==> config.mk <==
export PLATFORM = asap7
export DESIGN_NAME = ram_port_arbiter
export DESIGN_NICKNAME = d
export VERILOG_FILES = /design/src/rtl/ram_arb_pkg.sv /design/src/rtl/ram_port_arbiter_rr_arb2.sv /design/src/rtl/ram_port_arbiter.sv
export SDC_FILE = /design/constraint.sdc
export NUM_CORES = 1
export LEC_CHECK = 0
export ABC_AREA = 1
export BUFFER_PORTS_ARGS = -buffer_cell BUFx4_ASAP7_75t_R
export CAP_MARGIN = 20
export CORE_MARGIN = 1.5
export CORE_UTILIZATION = 50
export CORNER = WC
export DETAILED_ROUTE_END_ITERATION = 12
export GPL_ROUTABILITY_DRIVEN = 0
export HOLD_SLACK_MARGIN = 6.0
export PLACE_DENSITY = 0.85
export REMOVE_ABC_BUFFERS = 1
export SYNTH_ARGS = -nofsm -noshare
export SYNTH_HDL_FRONTEND = slang
export SYNTH_HIERARCHICAL = 1
export SYNTH_MINIMUM_KEEP_SIZE = 0
export SYNTH_SLANG_ARGS = --single-unit
==> constraint.sdc <==
# times in ps, capacitances in fF
create_clock -name clk -period 660 [get_ports clk]
set_input_delay 0 -clock clk [delete_from_list [all_inputs] [get_ports clk]]
set_output_delay 0 -clock clk [all_outputs]
set_load 1 [all_outputs]
==> src/rtl/ram_arb_pkg.sv <==
// Shared definitions for the scratch-RAM port arbiter: state encoding,
// default geometry and requester port indices.
package ram_arb_pkg;

  localparam int unsigned A_DEFAULT   = 4;
  localparam int unsigned D_DEFAULT   = 4;

  localparam int unsigned PORT_SOLVER = 0;
  localparam int unsigned PORT_HOST   = 1;

  typedef enum logic {
    ST_CLEAR = 1'b0,
    ST_RUN   = 1'b1
  } arb_state_e;

endpackage

==> src/rtl/ram_port_arbiter_rr_arb2.sv <==
// Two-request round-robin arbiter: one-hot grant, ties go to the port that
// was not granted most recently.
module rr_arb2
  import ram_arb_pkg::*;
(
  input  logic       clk,
  input  logic       rst_n,
  input  logic       en,
  input  logic [1:0] req,
  output logic [1:0] gnt
);

  // last_q names the port granted most recently; reset value lets the solver win the first tie
  logic last_q;
  logic last_d;

  always_comb begin
    gnt = '0;
    if (en) begin
      if (req[PORT_SOLVER] && req[PORT_HOST]) begin
        gnt = last_q ? 2'b01 : 2'b10;
      end else begin
        gnt = req;
      end
    end

    last_d = last_q;
    if (gnt[PORT_SOLVER]) begin
      last_d = 1'b0;
    end else if (gnt[PORT_HOST]) begin
      last_d = 1'b1;
    end
  end

  always_ff @(posedge clk or negedge rst_n) begin
    if (!rst_n) begin
      last_q <= 1'b1;
    end else begin
      last_q <= last_d;
    end
  end

endmodule

==> src/rtl/ram_port_arbiter.sv <==
// Shares a single-port async-read RAM between the solver (port 0) and host
// (port 1). Define RAM_CLEAR_EN to zero the RAM after reset before serving requests.
module ram_port_arbiter
  import ram_arb_pkg::*;
#(
  parameter int unsigned A = A_DEFAULT,
  parameter int unsigned D = D_DEFAULT
) (
  input  logic         clk,
  input  logic         rst_n,
  input  logic         req0_valid,
  input  logic         req0_we,
  input  logic [A-1:0] req0_addr,
  input  logic [D-1:0] req0_wdata,
  output logic         req0_ready,
  output logic         req0_rvalid,
  output logic [D-1:0] req0_rdata,
  input  logic         req1_valid,
  input  logic         req1_we,
  input  logic [A-1:0] req1_addr,
  input  logic [D-1:0] req1_wdata,
  output logic         req1_ready,
  output logic         req1_rvalid,
  output logic [D-1:0] req1_rdata,
  output logic [A-1:0] ram_addr,
  output logic [D-1:0] ram_din,
  output logic         ram_we,
  input  logic [D-1:0] ram_dout,
  output logic         busy
);

  logic         clearing;
  logic [A-1:0] clr_addr;
  logic         arb_en;
  logic [1:0]   gnt;

`ifdef RAM_CLEAR_EN
  arb_state_e   state_q, state_d;
  logic [A-1:0] clr_addr_q, clr_addr_d;

  always_comb begin
    state_d    = state_q;
    clr_addr_d = clr_addr_q;
    if (state_q == ST_CLEAR) begin
      clr_addr_d = clr_addr_q + 1'b1;
      if (clr_addr_q == '1) begin
        state_d = ST_RUN;
      end
    end
  end

  always_ff @(posedge clk or negedge rst_n) begin
    if (!rst_n) begin
      state_q    <= ST_CLEAR;
      clr_addr_q <= '0;
    end else begin
      state_q    <= state_d;
      clr_addr_q <= clr_addr_d;
    end
  end

  assign clearing = (state_q == ST_CLEAR);
  assign clr_addr = clr_addr_q;
`else
  assign clearing = 1'b0;
  assign clr_addr = '0;
`endif

  // Grants are combinational from valid, so gate on rst_n to keep ready low while reset is held
  assign arb_en = rst_n & ~clearing;
  assign busy   = clearing;

  rr_arb2 u_rr_arb2 (
    .clk   (clk),
    .rst_n (rst_n),
    .en    (arb_en),
    .req   ({req1_valid, req0_valid}),
    .gnt   (gnt)
  );

  assign req0_ready = gnt[PORT_SOLVER];
  assign req1_ready = gnt[PORT_HOST];

  always_comb begin
    ram_addr = '0;
    ram_din  = '0;
    ram_we   = 1'b0;
    if (clearing) begin
      ram_addr = clr_addr;
      ram_we   = 1'b1;
    end else if (gnt[PORT_SOLVER]) begin
      ram_addr = req0_addr;
      ram_din  = req0_wdata;
      ram_we   = req0_we;
    end else if (gnt[PORT_HOST]) begin
      ram_addr = req1_addr;
      ram_din  = req1_wdata;
      ram_we   = req1_we;
    end
  end

  logic         rvalid0_q, rvalid0_d;
  logic         rvalid1_q, rvalid1_d;
  logic [D-1:0] rdata0_q, rdata0_d;
  logic [D-1:0] rdata1_q, rdata1_d;

  always_comb begin
    rvalid0_d = gnt[PORT_SOLVER] & ~req0_we;
    rvalid1_d = gnt[PORT_HOST] & ~req1_we;
    rdata0_d  = rvalid0_d ? ram_dout : rdata0_q;
    rdata1_d  = rvalid1_d ? ram_dout : rdata1_q;
  end

  always_ff @(posedge clk or negedge rst_n) begin
    if (!rst_n) begin
      rvalid0_q <= 1'b0;
      rvalid1_q <= 1'b0;
      rdata0_q  <= '0;
      rdata1_q  <= '0;
    end else begin
      rvalid0_q <= rvalid0_d;
      rvalid1_q <= rvalid1_d;
      rdata0_q  <= rdata0_d;
      rdata1_q  <= rdata1_d;
    end
  end

  assign req0_rvalid = rvalid0_q;
  assign req1_rvalid = rvalid1_q;
  assign req0_rdata  = rdata0_q;
  assign req1_rdata  = rdata1_q;

endmodule

==> parameters.txt, run 1 <==
Parameter                              Value

Drt
  Average detailed-routed wire length per instance    1.377 µm
  Via count    951
  Wirelength, routed    274 µm
  First-pass DRT Iterations    2
  DR DRC count    0
  Vias per cell    4.779
  Total length of routed M3 wires    111 µm
  Violation count after the first detailed-route iteration    23
  Post-route M2 wirelength    99 µm
  Uppermost signal routing layer after detailed routing    M5
  Remaining number of nets flagged by the antenna check after routing    0
  Detailed-routed wire length on M4    53 µm

Timing
  Share of the clock period used by the worst path    67.79%
  Slew at the pin closest to its max-slew limit    156.9 ps
  FMAX    2.235 GHz
  Final Skew    3.343 ps
  Final period demand of the worst path    447.4 ps
  Number of failing setup endpoints in the final timing report    0
  Final hold vios    0
  Total Negative Setup Slacks    0 ps
  Remaining max-slew budget at the tightest pin    50.97%
  Max Transition Viols Final    0
  Unrepaired setup endpoints after global routing    false

CTS
  Clk Latency, worst-skew pair    58 ps
  Num CTS Buffers    3
  Clock transition at the registers of the reported paths    32 ps
  TritonCTS clock tree    built
  Number of clock sinks    11
  Worst-case clock buffer depth    2
  Number of buffers added to fix hold violations after cts    13
  Cell chosen for the clock root    BUFx2_ASAP7_75t_R
  Max H-tree Level    1
  Count of instances resized after the clock tree is built    0
  Number of buffers inserted by post-CTS setup repair    0

Power and ir drop
  Total power density per cell area    2787 nW/µm²
  Clock Power Share    18.5%
  Leak pwr    209.5 nW
  Internal Dissipation    34.24 µW
  Power consumption    52.63 µW
  Proportion of power drawn by combinational gates    48.5%
  Switch Pwr    18.18 µW
  Maximum ir drop on the vdd rail    1319 µV
  Sw frac    34.55%
  Share of power burned in registers    33.0%

Floorplanning
  Num rows    18
  Die Height    8.004 µm
  Floorplan die width    8.004 µm
  Total I/O pin count    48
  Starting utilization of the core area    51.87%
  Die area    64.06 µm²
  Core Region    24.14 µm²

Yosys
  Number of standard cells after synthesis    96
  Number of warnings reported in the yosys synthesis log    33
  Synthesized-area fraction occupied by ao, oa, aoi and oai cells    18.63%
  Synthesized area per cell    0.1305 µm²
  Dominant combinational cell family by area after synthesis    simple AND/OR/NAND/NOR gates
  Post-synthesis instance area    12.52 µm²
  Count of unique library cells instantiated by Yosys    17
  Area fraction in and, or, nand and nor cells after synthesis    28.52%
  XOR/XNOR share of the synthesized area    0%
  Adder and majority cell fraction of the synthesized area    0%
  Proportion of synthesized chip area in sequential cells    33.29%
  Synthesis-stage register bit count    11

Critical path
  R2R Path End    req1_rdata[0]
  Critical path class    flop to output port
  Logic depth of the worst register-to-register path    5
  Dominant delay contributor by cell family on the critical path    buffers and inverters
  CP Launch Type    flop
  CP cell instances    AOI21x1 -> BUFx2 -> NAND2x1 -> OAI21x1 -> BUFx4
  Reg-to-reg critical path startpoint    u_rr_arb2/last_q
  Highest cell delay on the worst timing path    123 ps
  R2R Setup Slk    333 ps
  Number of buffers and inverters on the critical path    2
  Master of the slowest instance on the critical path    DFFASRHQNx1_ASAP7_75t_R
  Kind of end point of the critical path    output port
  Critical path fanouts, max    10
  Arrival @ worst endpoint    447 ps
  Required time of the worst setup path    660 ps

Final layout
  Count of antenna diodes in the layout    0
  Number of nets in the final layout    190
  Final std cells w/o fill    199
  Synthesis-to-layout area growth    50.76%
  Post-route core utilization    78.20%
  Share of cells above drive strength 1    43.56%

Placed design
  Inst Count DP    182
  Count of buffers from port buffering    46
  Final HPWL DP    234.5 µm

GRT
  Number of global-route vias before repair    958
  Largest net degree at the start of global routing    12
  Total global routing overflow    0
  GRT Total Usage    5.565%
  First-pass GRT wire length    473 µm

Worst hold path
  Startpoint of the lowest-slack hold path    ram_dout[0]
  Hold EP    req1_rdata[0]
  Worst hold path depth    4
  Class of the most critical hold timing path    primary input to flop

Outcome
  Outcome    complete, no violations

Flow run
  Count of max-cap constraint violations    0
power by group through the flow:
stage | Combinational [mW] | Sequential (mW) | Clock (mW)
after floorplan | 0.0124 | 0.0176 | 0
after CTS | 0.0259 | 0.0174 | 0.00989
after detailed placement | 0.0245 | 0.0177 | 0
after global placement | 0.0243 | 0.0177 | 0
final | 0.0255 | 0.0174 | 0.00973
after global routing | 0.0271 | 0.0176 | 0.0105
layer usage:
metal  vias up  GRT usage, %
M2         471         11.75
M7           -             0
M5           0         1.575
M4           8         5.084
M1         405             -
M6           0             0
M3          67         9.245
state kept, by name (all words and copies together) (netlist names):
signal            flops
req1_rvalid           1
req0_rvalid           1
req1_rdata            4
req0_rdata            4
u_rr_arb2/last_q      1
cell usage in the layout, fill, tap and decap left out:
cell type,count
AOI21x1_ASAP7_75t_R,3
BUFx2_ASAP7_75t_R,18
BUFx4_ASAP7_75t_R,46
DFFASRHQNx1_ASAP7_75t_R,11
INVx1_ASAP7_75t_R,19
INVx2_ASAP7_75t_R,3
INVx3_ASAP7_75t_R,1
INVx8_ASAP7_75t_R,1
NAND2x1_ASAP7_75t_R,19
NAND2x2_ASAP7_75t_R,2
NAND3x1_ASAP7_75t_R,9
NOR2x1_ASAP7_75t_R,2
OAI21x1_ASAP7_75t_R,17
TIEHIx1_ASAP7_75t_R,11
TIELOx1_ASAP7_75t_R,1
cells in the mapped netlist, drive strengths merged:
| library cell | count | area share (%) |
|---|---|---|
| NAND2 | 21 | 16 |
| DFFASRHQN | 11 | 33 |
| TIEHI | 2 | 0.70 |
| TIELO | 1 | 0.35 |
| NAND3 | 9 | 12 |
| AOI21 | 3 | 2.8 |
| OAI21 | 17 | 16 |
| BUF | 6 | 8.7 |
| NOR2 | 2 | 1.4 |
| INV | 24 | 9.8 |
final cells by class:
class | count | area (µm²)
clock buffers | 4 | 0.2916
well taps | 36 | 1.050
tie cells | 12 | 0.5249
repair buffers | 60 | 5.715
inverters | 24 | 1.225
fillers | 137 | 5.263
flip-flops and latches | 11 | 4.170
multi-input cells | 52 | 5.905
through the flow:
step / hold slack (ps) / area, µm² / setup slack, ps
after floorplan: -42.84 / 11.82 / 291.8
after global placement: 12.20 / 17.64 / 289.5
after detailed placement: 12.84 / 17.64 / 282.0
after CTS: 14.81 / 18.88 / 210.6
after global routing: 15.12 / 18.88 / 193.2
final: 15.39 / 18.88 / 212.6
logic make-up after synthesis:
family,after synthesis
AO/OA/AOI/OAI,20
AND/OR/NAND/NOR,32
buffers and inverters,30
flip-flops,11
other,3
worst max-delay path by stage:
| stage | endpoint | startpoint | cells after the start | slack, ps |
|---|---|---|---|---|
| 6_report | ram_addr[1] | u_rr_arb2/last_q | 5 | 213 |
| 5_1_grt | ram_din[1] | u_rr_arb2/last_q | 5 | 193 |
| 4_1_cts | ram_addr[1] | u_rr_arb2/last_q | 5 | 211 |
| 3_5_place_dp | ram_addr[1] | u_rr_arb2/last_q | 5 | 282 |
| 3_3_place_gp | ram_addr[0] | u_rr_arb2/last_q | 5 | 290 |
| 2_1_floorplan | ram_addr[0] | u_rr_arb2/last_q | 4 | 292 |
worst min-delay path, delay by kind of cell:
family	cells	cell delay [ps]
buf+inv	2	63
simple gates	2	36
No activity file was read; power rests on OpenSTA's default activity.
==> inputs of run 2 (changes only) <==
CORE_UTILIZATION = 42   (was 50)
PLACE_DENSITY = 0.76   (was 0.85)
clock period = 410 ps   (was 660 ps; I/O delays follow)
==> run 2 against run 1 <==
Compared with the run above:
- critical endpoint is now ram_addr[0]
- sequential share of layout area is 0.40 points lower
- worst setup slack worse by 190 ps
- clock-buffer cell count stayed put
- core utilization is 8.8 points lower
- sequential power increased by 60%
- clock power rose by 66%
- largest cell class is now non-clock buffers
- wire length increased by 1.8%
- non-clock buffer count grew 4
- cell count rose by 3.0%
- register-to-register slack got worse by 280 ps
- clock skew grew 0.79 ps
- critical path type unchanged
==> parameters.txt, run 2 (synthesized netlist as in run 1, its figures left out) <==
Parameter                              Value

Timing
  Final period demand of the worst path    389.5 ps
  Unrepaired setup endpoints after global routing    false (unchanged)
  Remaining max-slew budget at the tightest pin    70.96% (was 50.97%)
  Number of failing setup endpoints in the final timing report    0 (unchanged)
  Max Transition Viols Final    0 (unchanged)
  Total Negative Setup Slacks    0 ps (unchanged)
  Slew at the pin closest to its max-slew limit    92.94 ps (was 156.9 ps)
  Final Skew    4.135 ps (was 3.343 ps)
  Final hold vios    0 (unchanged)
  Share of the clock period used by the worst path    95.00%
  FMAX    2.567 GHz

GRT
  Largest net degree at the start of global routing    12 (unchanged)
  Number of global-route vias before repair    1005 (was 958)
  First-pass GRT wire length    456 µm (was 473 µm)
  GRT Total Usage    5.201% (was 5.565%)
  Total global routing overflow    0 (unchanged)

Floorplanning
  Die Height    8.460 µm (was 8.004 µm)
  Floorplan die width    8.460 µm (was 8.004 µm)
  Die area    71.57 µm² (was 64.06 µm²)
  Starting utilization of the core area    45.21% (was 51.87%)
  Total I/O pin count    48 (unchanged)
  Num rows    19 (was 18)
  Core Region    27.70 µm² (was 24.14 µm²)

Critical path
  Kind of end point of the critical path    output port (unchanged)
  Master of the slowest instance on the critical path    DFFASRHQNx1_ASAP7_75t_R (unchanged)
  Required time of the worst setup path    410 ps (was 660 ps)
  Highest cell delay on the worst timing path    114 ps (was 123 ps)
  Critical path fanouts, max    9 (was 10)
  Critical path class    flop to output port (unchanged)
  CP Launch Type    flop (unchanged)
  CP cell instances    AOI21x1 -> BUFx2 -> NAND2x1 -> OAI21x1 -> BUFx4 (unchanged)
  Arrival @ worst endpoint    389 ps (was 447 ps)

Power and ir drop
  Leak pwr    214.5 nW (was 209.5 nW)
  Maximum ir drop on the vdd rail    2870 µV (was 1319 µV)
  Total power density per cell area    4463 nW/µm² (was 2787 nW/µm²)

Outcome
  Outcome    complete, no violations (unchanged)

CTS
  Max H-tree Level    1 (unchanged)
  Clk Latency, worst-skew pair    59 ps (was 58 ps)
  Clock transition at the registers of the reported paths    34 ps (was 32 ps)
  Cell chosen for the clock root    BUFx2_ASAP7_75t_R (unchanged)
  TritonCTS clock tree    built (unchanged)
  Number of clock sinks    11 (unchanged)
  Num CTS Buffers    3 (unchanged)
  Count of instances resized after the clock tree is built    0 (unchanged)
  Worst-case clock buffer depth    2 (unchanged)

Drt
  Remaining number of nets flagged by the antenna check after routing    0 (unchanged)
  First-pass DRT Iterations    2 (unchanged)
  Via count    999 (was 951)
  Wirelength, routed    279 µm (was 274 µm)
  DR DRC count    0 (unchanged)
  Violation count after the first detailed-route iteration    8 (was 23)
  Vias per cell    4.873 (was 4.779)
  Average detailed-routed wire length per instance    1.361 µm (was 1.377 µm)

Final layout
  Total of fill cells in the finished design    170 (was 137)
  Top library cells by usage in the layout, fill and taps aside    46 x BUFx4_ASAP7_75t_R, 22 x BUFx2_ASAP7_75t_R, 19 x INVx1_ASAP7_75t_R, 19 x NAND2x1_ASAP7_75t_R, 17 x OAI21x1_ASAP7_75t_R (was 46 x BUFx4_ASAP7_75t_R, 19 x INVx1_ASAP7_75t_R, 19 x NAND2x1_ASAP7_75t_R)
  Synthesis-to-layout area growth    53.55% (was 50.76%)
  Share of cells above drive strength 1    44.91% (was 43.56%)
  Most common cell after layout, fill and taps aside    BUFx4_ASAP7_75t_R (unchanged)
  Final std cells w/o fill    205 (was 199)
  Number of nets in the final layout    194 (was 190)
  Count of antenna diodes in the layout    0 (unchanged)

Placed design
  Inst Count DP    185 (was 182)
  Count of buffers from port buffering    46 (unchanged)
  Final HPWL DP    240.1 µm (was 234.5 µm)

Flow run
  Count of max-cap constraint violations    0 (unchanged)

Worst hold path
  Class of the most critical hold timing path    primary input to flop (unchanged)
-- run 2: layer usage --
metal  up-vias  wire (µm)  global-route usage (%)
M6           0          0                       0
M5           0         12                   1.983
M7           -          0                       0
M4          14         58                   5.973
M3          70        110                   8.855
M1         413          -                       -
M2         502         97                   9.278
-- run 2: worst max-delay path, delay by kind of cell (launching register included) --
| kind | cells | cell delay, ps |
|---|---|---|
| simple gates | 1 | 26 |
| buf+inv | 2 | 114 |
| flops | 1 | 114 |
| compound gates | 2 | 73 |
-- run 2: power breakdown --
group | leakage (nW) | total (mW) | switching (mW) | internal [mW]
Combinational | 186 | 0.0419 | 0.0197 | 0.0220
Sequential | 24.4 | 0.0278 | 0.00169 | 0.0260
Clock | 3.77 | 0.0162 | 0.00852 | 0.00768
-- run 2: cell type report --
| cell class | count | area [µm²] | share of cell area [%] |
|---|---|---|---|
| Timing Repair Buffer | 64 | 6.007 | 31.24 |
| Inverter | 24 | 1.225 | 6.368 |
| Sequential cell | 11 | 4.170 | 21.68 |
| Tie cell | 12 | 0.5249 | 2.729 |
| Tap cell | 38 | 1.108 | 5.762 |
| Multi-Input combinational cell | 52 | 5.905 | 30.71 |
| Clock buffer | 4 | 0.2916 | 1.516 |
-- run 2: repair_timing --
item                                    CTS  global route
endpoints found under the setup margin    9             8
hold buffers                             14             0
pin swaps                                 2             0
endpoints found under the hold margin    22             0
setup buffers                             1             1
-- run 2: worst paths after layout --
path	start	end	slack (ps)	depth (start not counted)
hold reg to reg	req1_rdata[1]	req1_rdata[1]	96	3
max in group asynchronous	rst_n	u_rr_arb2/last_q	329	4
setup / recovery	u_rr_arb2/last_q	ram_addr[0]	21	5
hold / removal	req1_valid	req0_rvalid	9	4
min in group asynchronous	rst_n	req1_rdata[1]	26	4
setup reg to reg	u_rr_arb2/last_q	req1_rdata[2]	54	7
-- run 2: through the flow --
| step | utilization [%] | setup slack (ps) | power [mW] | hold WS (ps) | instance area (µm²) |
|---|---|---|---|---|---|
| 2_1_floorplan | - | 41.75 | 0.04820 | -42.84 | 11.82 |
| 3_3_place_gp | 64.16 | 77.13 | 0.06753 | 12.31 | 17.77 |
| 3_5_place_dp | 64.16 | 70.15 | 0.06803 | 13.39 | 17.77 |
| 4_1_cts | 69.16 | 2.416 | 0.08624 | 9.043 | 19.16 |
| 5_1_grt | 69.42 | 3.607 | 0.08965 | 8.593 | 19.23 |
| 6_report | 69.42 | 20.51 | 0.08582 | 9.258 | 19.23 |
==> inputs of run 3 (changes only) <==
CORE_UTILIZATION = 47   (was 42)
PLACE_DENSITY = 0.81   (was 0.76)
clock period = 425 ps   (was 410 ps; I/O delays follow)
==> run 3 against run 2 <==
Compared with the run above:
- core utilization grew 7.2 points
- total power decreased by 4.0%
- die area is 6.9% lower
- critical endpoint is now ram_din[2]
- cell count is 1.5% lower
- largest power group unchanged
- worst hold slack improved by 5.6 ps
- critical path type unchanged
- clock power fell by 5%
==> parameters.txt, run 3 (synthesized netlist as in run 1, its figures left out) <==
Parameter                              Value

Drt
  Average detailed-routed wire length per instance    1.470 µm (was 1.361 µm)
  DR DRC count    0 (unchanged)
  Via count    1001 (was 999)
  Wirelength, routed    297 µm (was 279 µm)
  First-pass DRT Iterations    2 (unchanged)
  Total length of routed M3 wires    129 µm (was 110 µm)
  Violation count after the first detailed-route iteration    7 (was 8)
  Detailed-routed wire length on M4    48 µm (was 58 µm)
  Vias per cell    4.955 (was 4.873)
  Post-route M2 wirelength    107 µm (was 97 µm)
  Remaining number of nets flagged by the antenna check after routing    0 (unchanged)

CTS
  Worst-case clock buffer depth    2 (unchanged)
  Number of clock sinks    11 (unchanged)
  Num CTS Buffers    3 (unchanged)
  Clk Latency, worst-skew pair    59 ps (about the same)
  TritonCTS clock tree    built (unchanged)
  Cell chosen for the clock root    BUFx2_ASAP7_75t_R (unchanged)
  Max H-tree Level    1 (unchanged)
  Clock transition at the registers of the reported paths    33 ps (was 34 ps)

GRT
  Number of global-route vias before repair    1021 (was 1005)
  Largest net degree at the start of global routing    15 (was 12)
  GRT Total Usage    5.705% (was 5.201%)
  Total global routing overflow    0 (unchanged)
  First-pass GRT wire length    488 µm (was 456 µm)

Outcome
  Outcome    complete, no violations (unchanged)

Timing
  Final Skew    3.902 ps (was 4.135 ps)
  Unrepaired setup endpoints after global routing    false (unchanged)
  Worst Hold Slack    14.84 ps (was 9.258 ps)
  Remaining max-slew budget at the tightest pin    72.58% (was 70.96%)
  Max Transition Viols Final    0 (unchanged)
  Share of the clock period used by the worst path    95.43%
  Slew at the pin closest to its max-slew limit    87.74 ps (was 92.94 ps)
  Total Negative Setup Slacks    0 ps (unchanged)
  Number of failing setup endpoints in the final timing report    0 (unchanged)
  Final period demand of the worst path    405.6 ps
  Final hold vios    0 (unchanged)
  FMAX    2.466 GHz

Power and ir drop
  Total power density per cell area    4310 nW/µm² (was 4463 nW/µm²)
  Clock Power Share    18.7% (was 18.9%)
  Switch Pwr    28.74 µW (was 29.92 µW)
  Leak pwr    215.2 nW (was 214.5 nW)
  Power consumption    82.39 µW (was 85.82 µW)
  Sw frac    34.88% (was 34.86%)
  Share of power burned in registers    32.7% (was 32.3%)
  Internal Dissipation    53.44 µW (was 55.69 µW)
  Proportion of power drawn by combinational gates    48.6% (was 48.8%)
  Maximum ir drop on the vdd rail    2279 µV (was 2870 µV)

Final layout
  Number of nets in the final layout    193 (was 194)
  Synthesis-to-layout area growth    52.62% (was 53.55%)
  Top library cells by usage in the layout, fill and taps aside    46 x BUFx4_ASAP7_75t_R, 20 x BUFx2_ASAP7_75t_R, 19 x INVx1_ASAP7_75t_R, 19 x NAND2x1_ASAP7_75t_R, 17 x OAI21x1_ASAP7_75t_R (was 46 x BUFx4_ASAP7_75t_R, 22 x BUFx2_ASAP7_75t_R, 19 x INVx1_ASAP7_75t_R, 19 x NAND2x1_ASAP7_75t_R, 17 x OAI21x1_ASAP7_75t_R)
  Most common cell after layout, fill and taps aside    BUFx4_ASAP7_75t_R (unchanged)
  Share of cells above drive strength 1    44.58% (was 44.91%)
  Count of antenna diodes in the layout    0 (unchanged)

Critical path
  Critical path fanouts, max    14 (was 9)
  Master of the slowest instance on the critical path    DFFASRHQNx1_ASAP7_75t_R (unchanged)
  CP Launch Type    flop (unchanged)
  Critical path class    flop to output port (unchanged)
  Required time of the worst setup path    425 ps (was 410 ps)
  Arrival @ worst endpoint    406 ps (was 389 ps)
  Highest cell delay on the worst timing path    117 ps (was 114 ps)
  Kind of end point of the critical path    output port (unchanged)
  CP cell instances    AOI21x1 -> BUFx3 -> NAND2x1 -> OAI21x1 -> BUFx4 (was AOI21x1 -> BUFx2 -> NAND2x1 -> OAI21x1 -> BUFx4)

Placed design
  Final HPWL DP    240.1 µm (unchanged)
  Count of buffers from port buffering    46 (unchanged)

Floorplanning
  Core Region    24.93 µm² (was 27.70 µm²)
  Total I/O pin count    48 (unchanged)
  Starting utilization of the core area    50.23% (was 45.21%)
  Num rows    18 (was 19)
  Die area    66.62 µm² (was 71.57 µm²)
  Floorplan die width    8.162 µm (was 8.460 µm)
  Die Height    8.162 µm (was 8.460 µm)

Flow run
  Count of max-cap constraint violations    0 (unchanged)

Worst hold path
  Class of the most critical hold timing path    primary input to flop (unchanged)
run 3: cell types whose count changed in the layout (fill, tap and decap cells not counted), sizes merged:
cell | before | now
BUF | 68 | 67
run 3: layer usage:
layer | track usage, % | part of all wire [%] | vias to the layer above
M1 | - | - | 411
M2 | 11.04 | 36 | 501
M3 | 10.14 | 43 | 76
M4 | 4.698 | 16 | 13
M5 | 2.480 | 4.0 | 0
M6 | 0 | 0 | 0
M7 | 0 | 0 | -
run 3: worst paths after layout:
path,startpoint,to,slack (ps),depth (start not counted)
max in group asynchronous,rst_n,u_rr_arb2/last_q,340,4
min,ram_dout[0],req0_rdata[0],15,4
min in group asynchronous,rst_n,req1_rdata[2],29,4
max reg2reg,u_rr_arb2/last_q,req0_rdata[3],88,4
min reg2reg,req1_rdata[3],req1_rdata[3],96,3
max,u_rr_arb2/last_q,ram_din[2],19,5
run 3: metrics by stage:
| stage | instances | instance area (µm²) | util [%] | setup WS [ps] |
|---|---|---|---|---|
| final | 202 | 19.11 | 76.67 | 19.43 |
| after global routing | 202 | 19.11 | 76.67 | 2.493 |
| after CTS | 200 | 18.97 | 76.08 | 14.30 |
| after detailed placement | 182 | 17.64 | 70.76 | 70.32 |
| after global placement | 182 | 17.64 | 70.76 | 76.97 |
| after floorplan | 99 | 11.82 | - | 56.75 |
run 3: power by group through the flow:
stage	clock network (mW)	logic, mW	registers [mW]
final	0.0154	0.0400	0.0270
after CTS	0.0156	0.0403	0.0270
after global placement	0	0.0376	0.0274
after floorplan	0	0.0192	0.0273
after detailed placement	0	0.0381	0.0275
after global routing	0.0165	0.0424	0.0272
run 3: cell type report:
cell class	count	area (µm²)
repair buffers	63	5.949
fillers	132	5.817
multi-input cells	52	5.905
clock buffers	4	0.2916
inverters	24	1.225
flip-flops and latches	11	4.170
well taps	36	1.050
tie cells	12	0.5249
run 3: worst max-delay path, delay by kind of cell, from the launching register on:
family          cells  cell delay (ps)
flops               1              117
simple gates        1               39
compound gates      2               76
buf+inv             2              112
run 3: timing repair:
item,CTS,global route
pin swaps,0,2
hold buffers,14,0
setup buffers,0,2
endpoints found under the hold margin,22,0
gates resized for setup,1,0
setup endpoints to repair,1,7
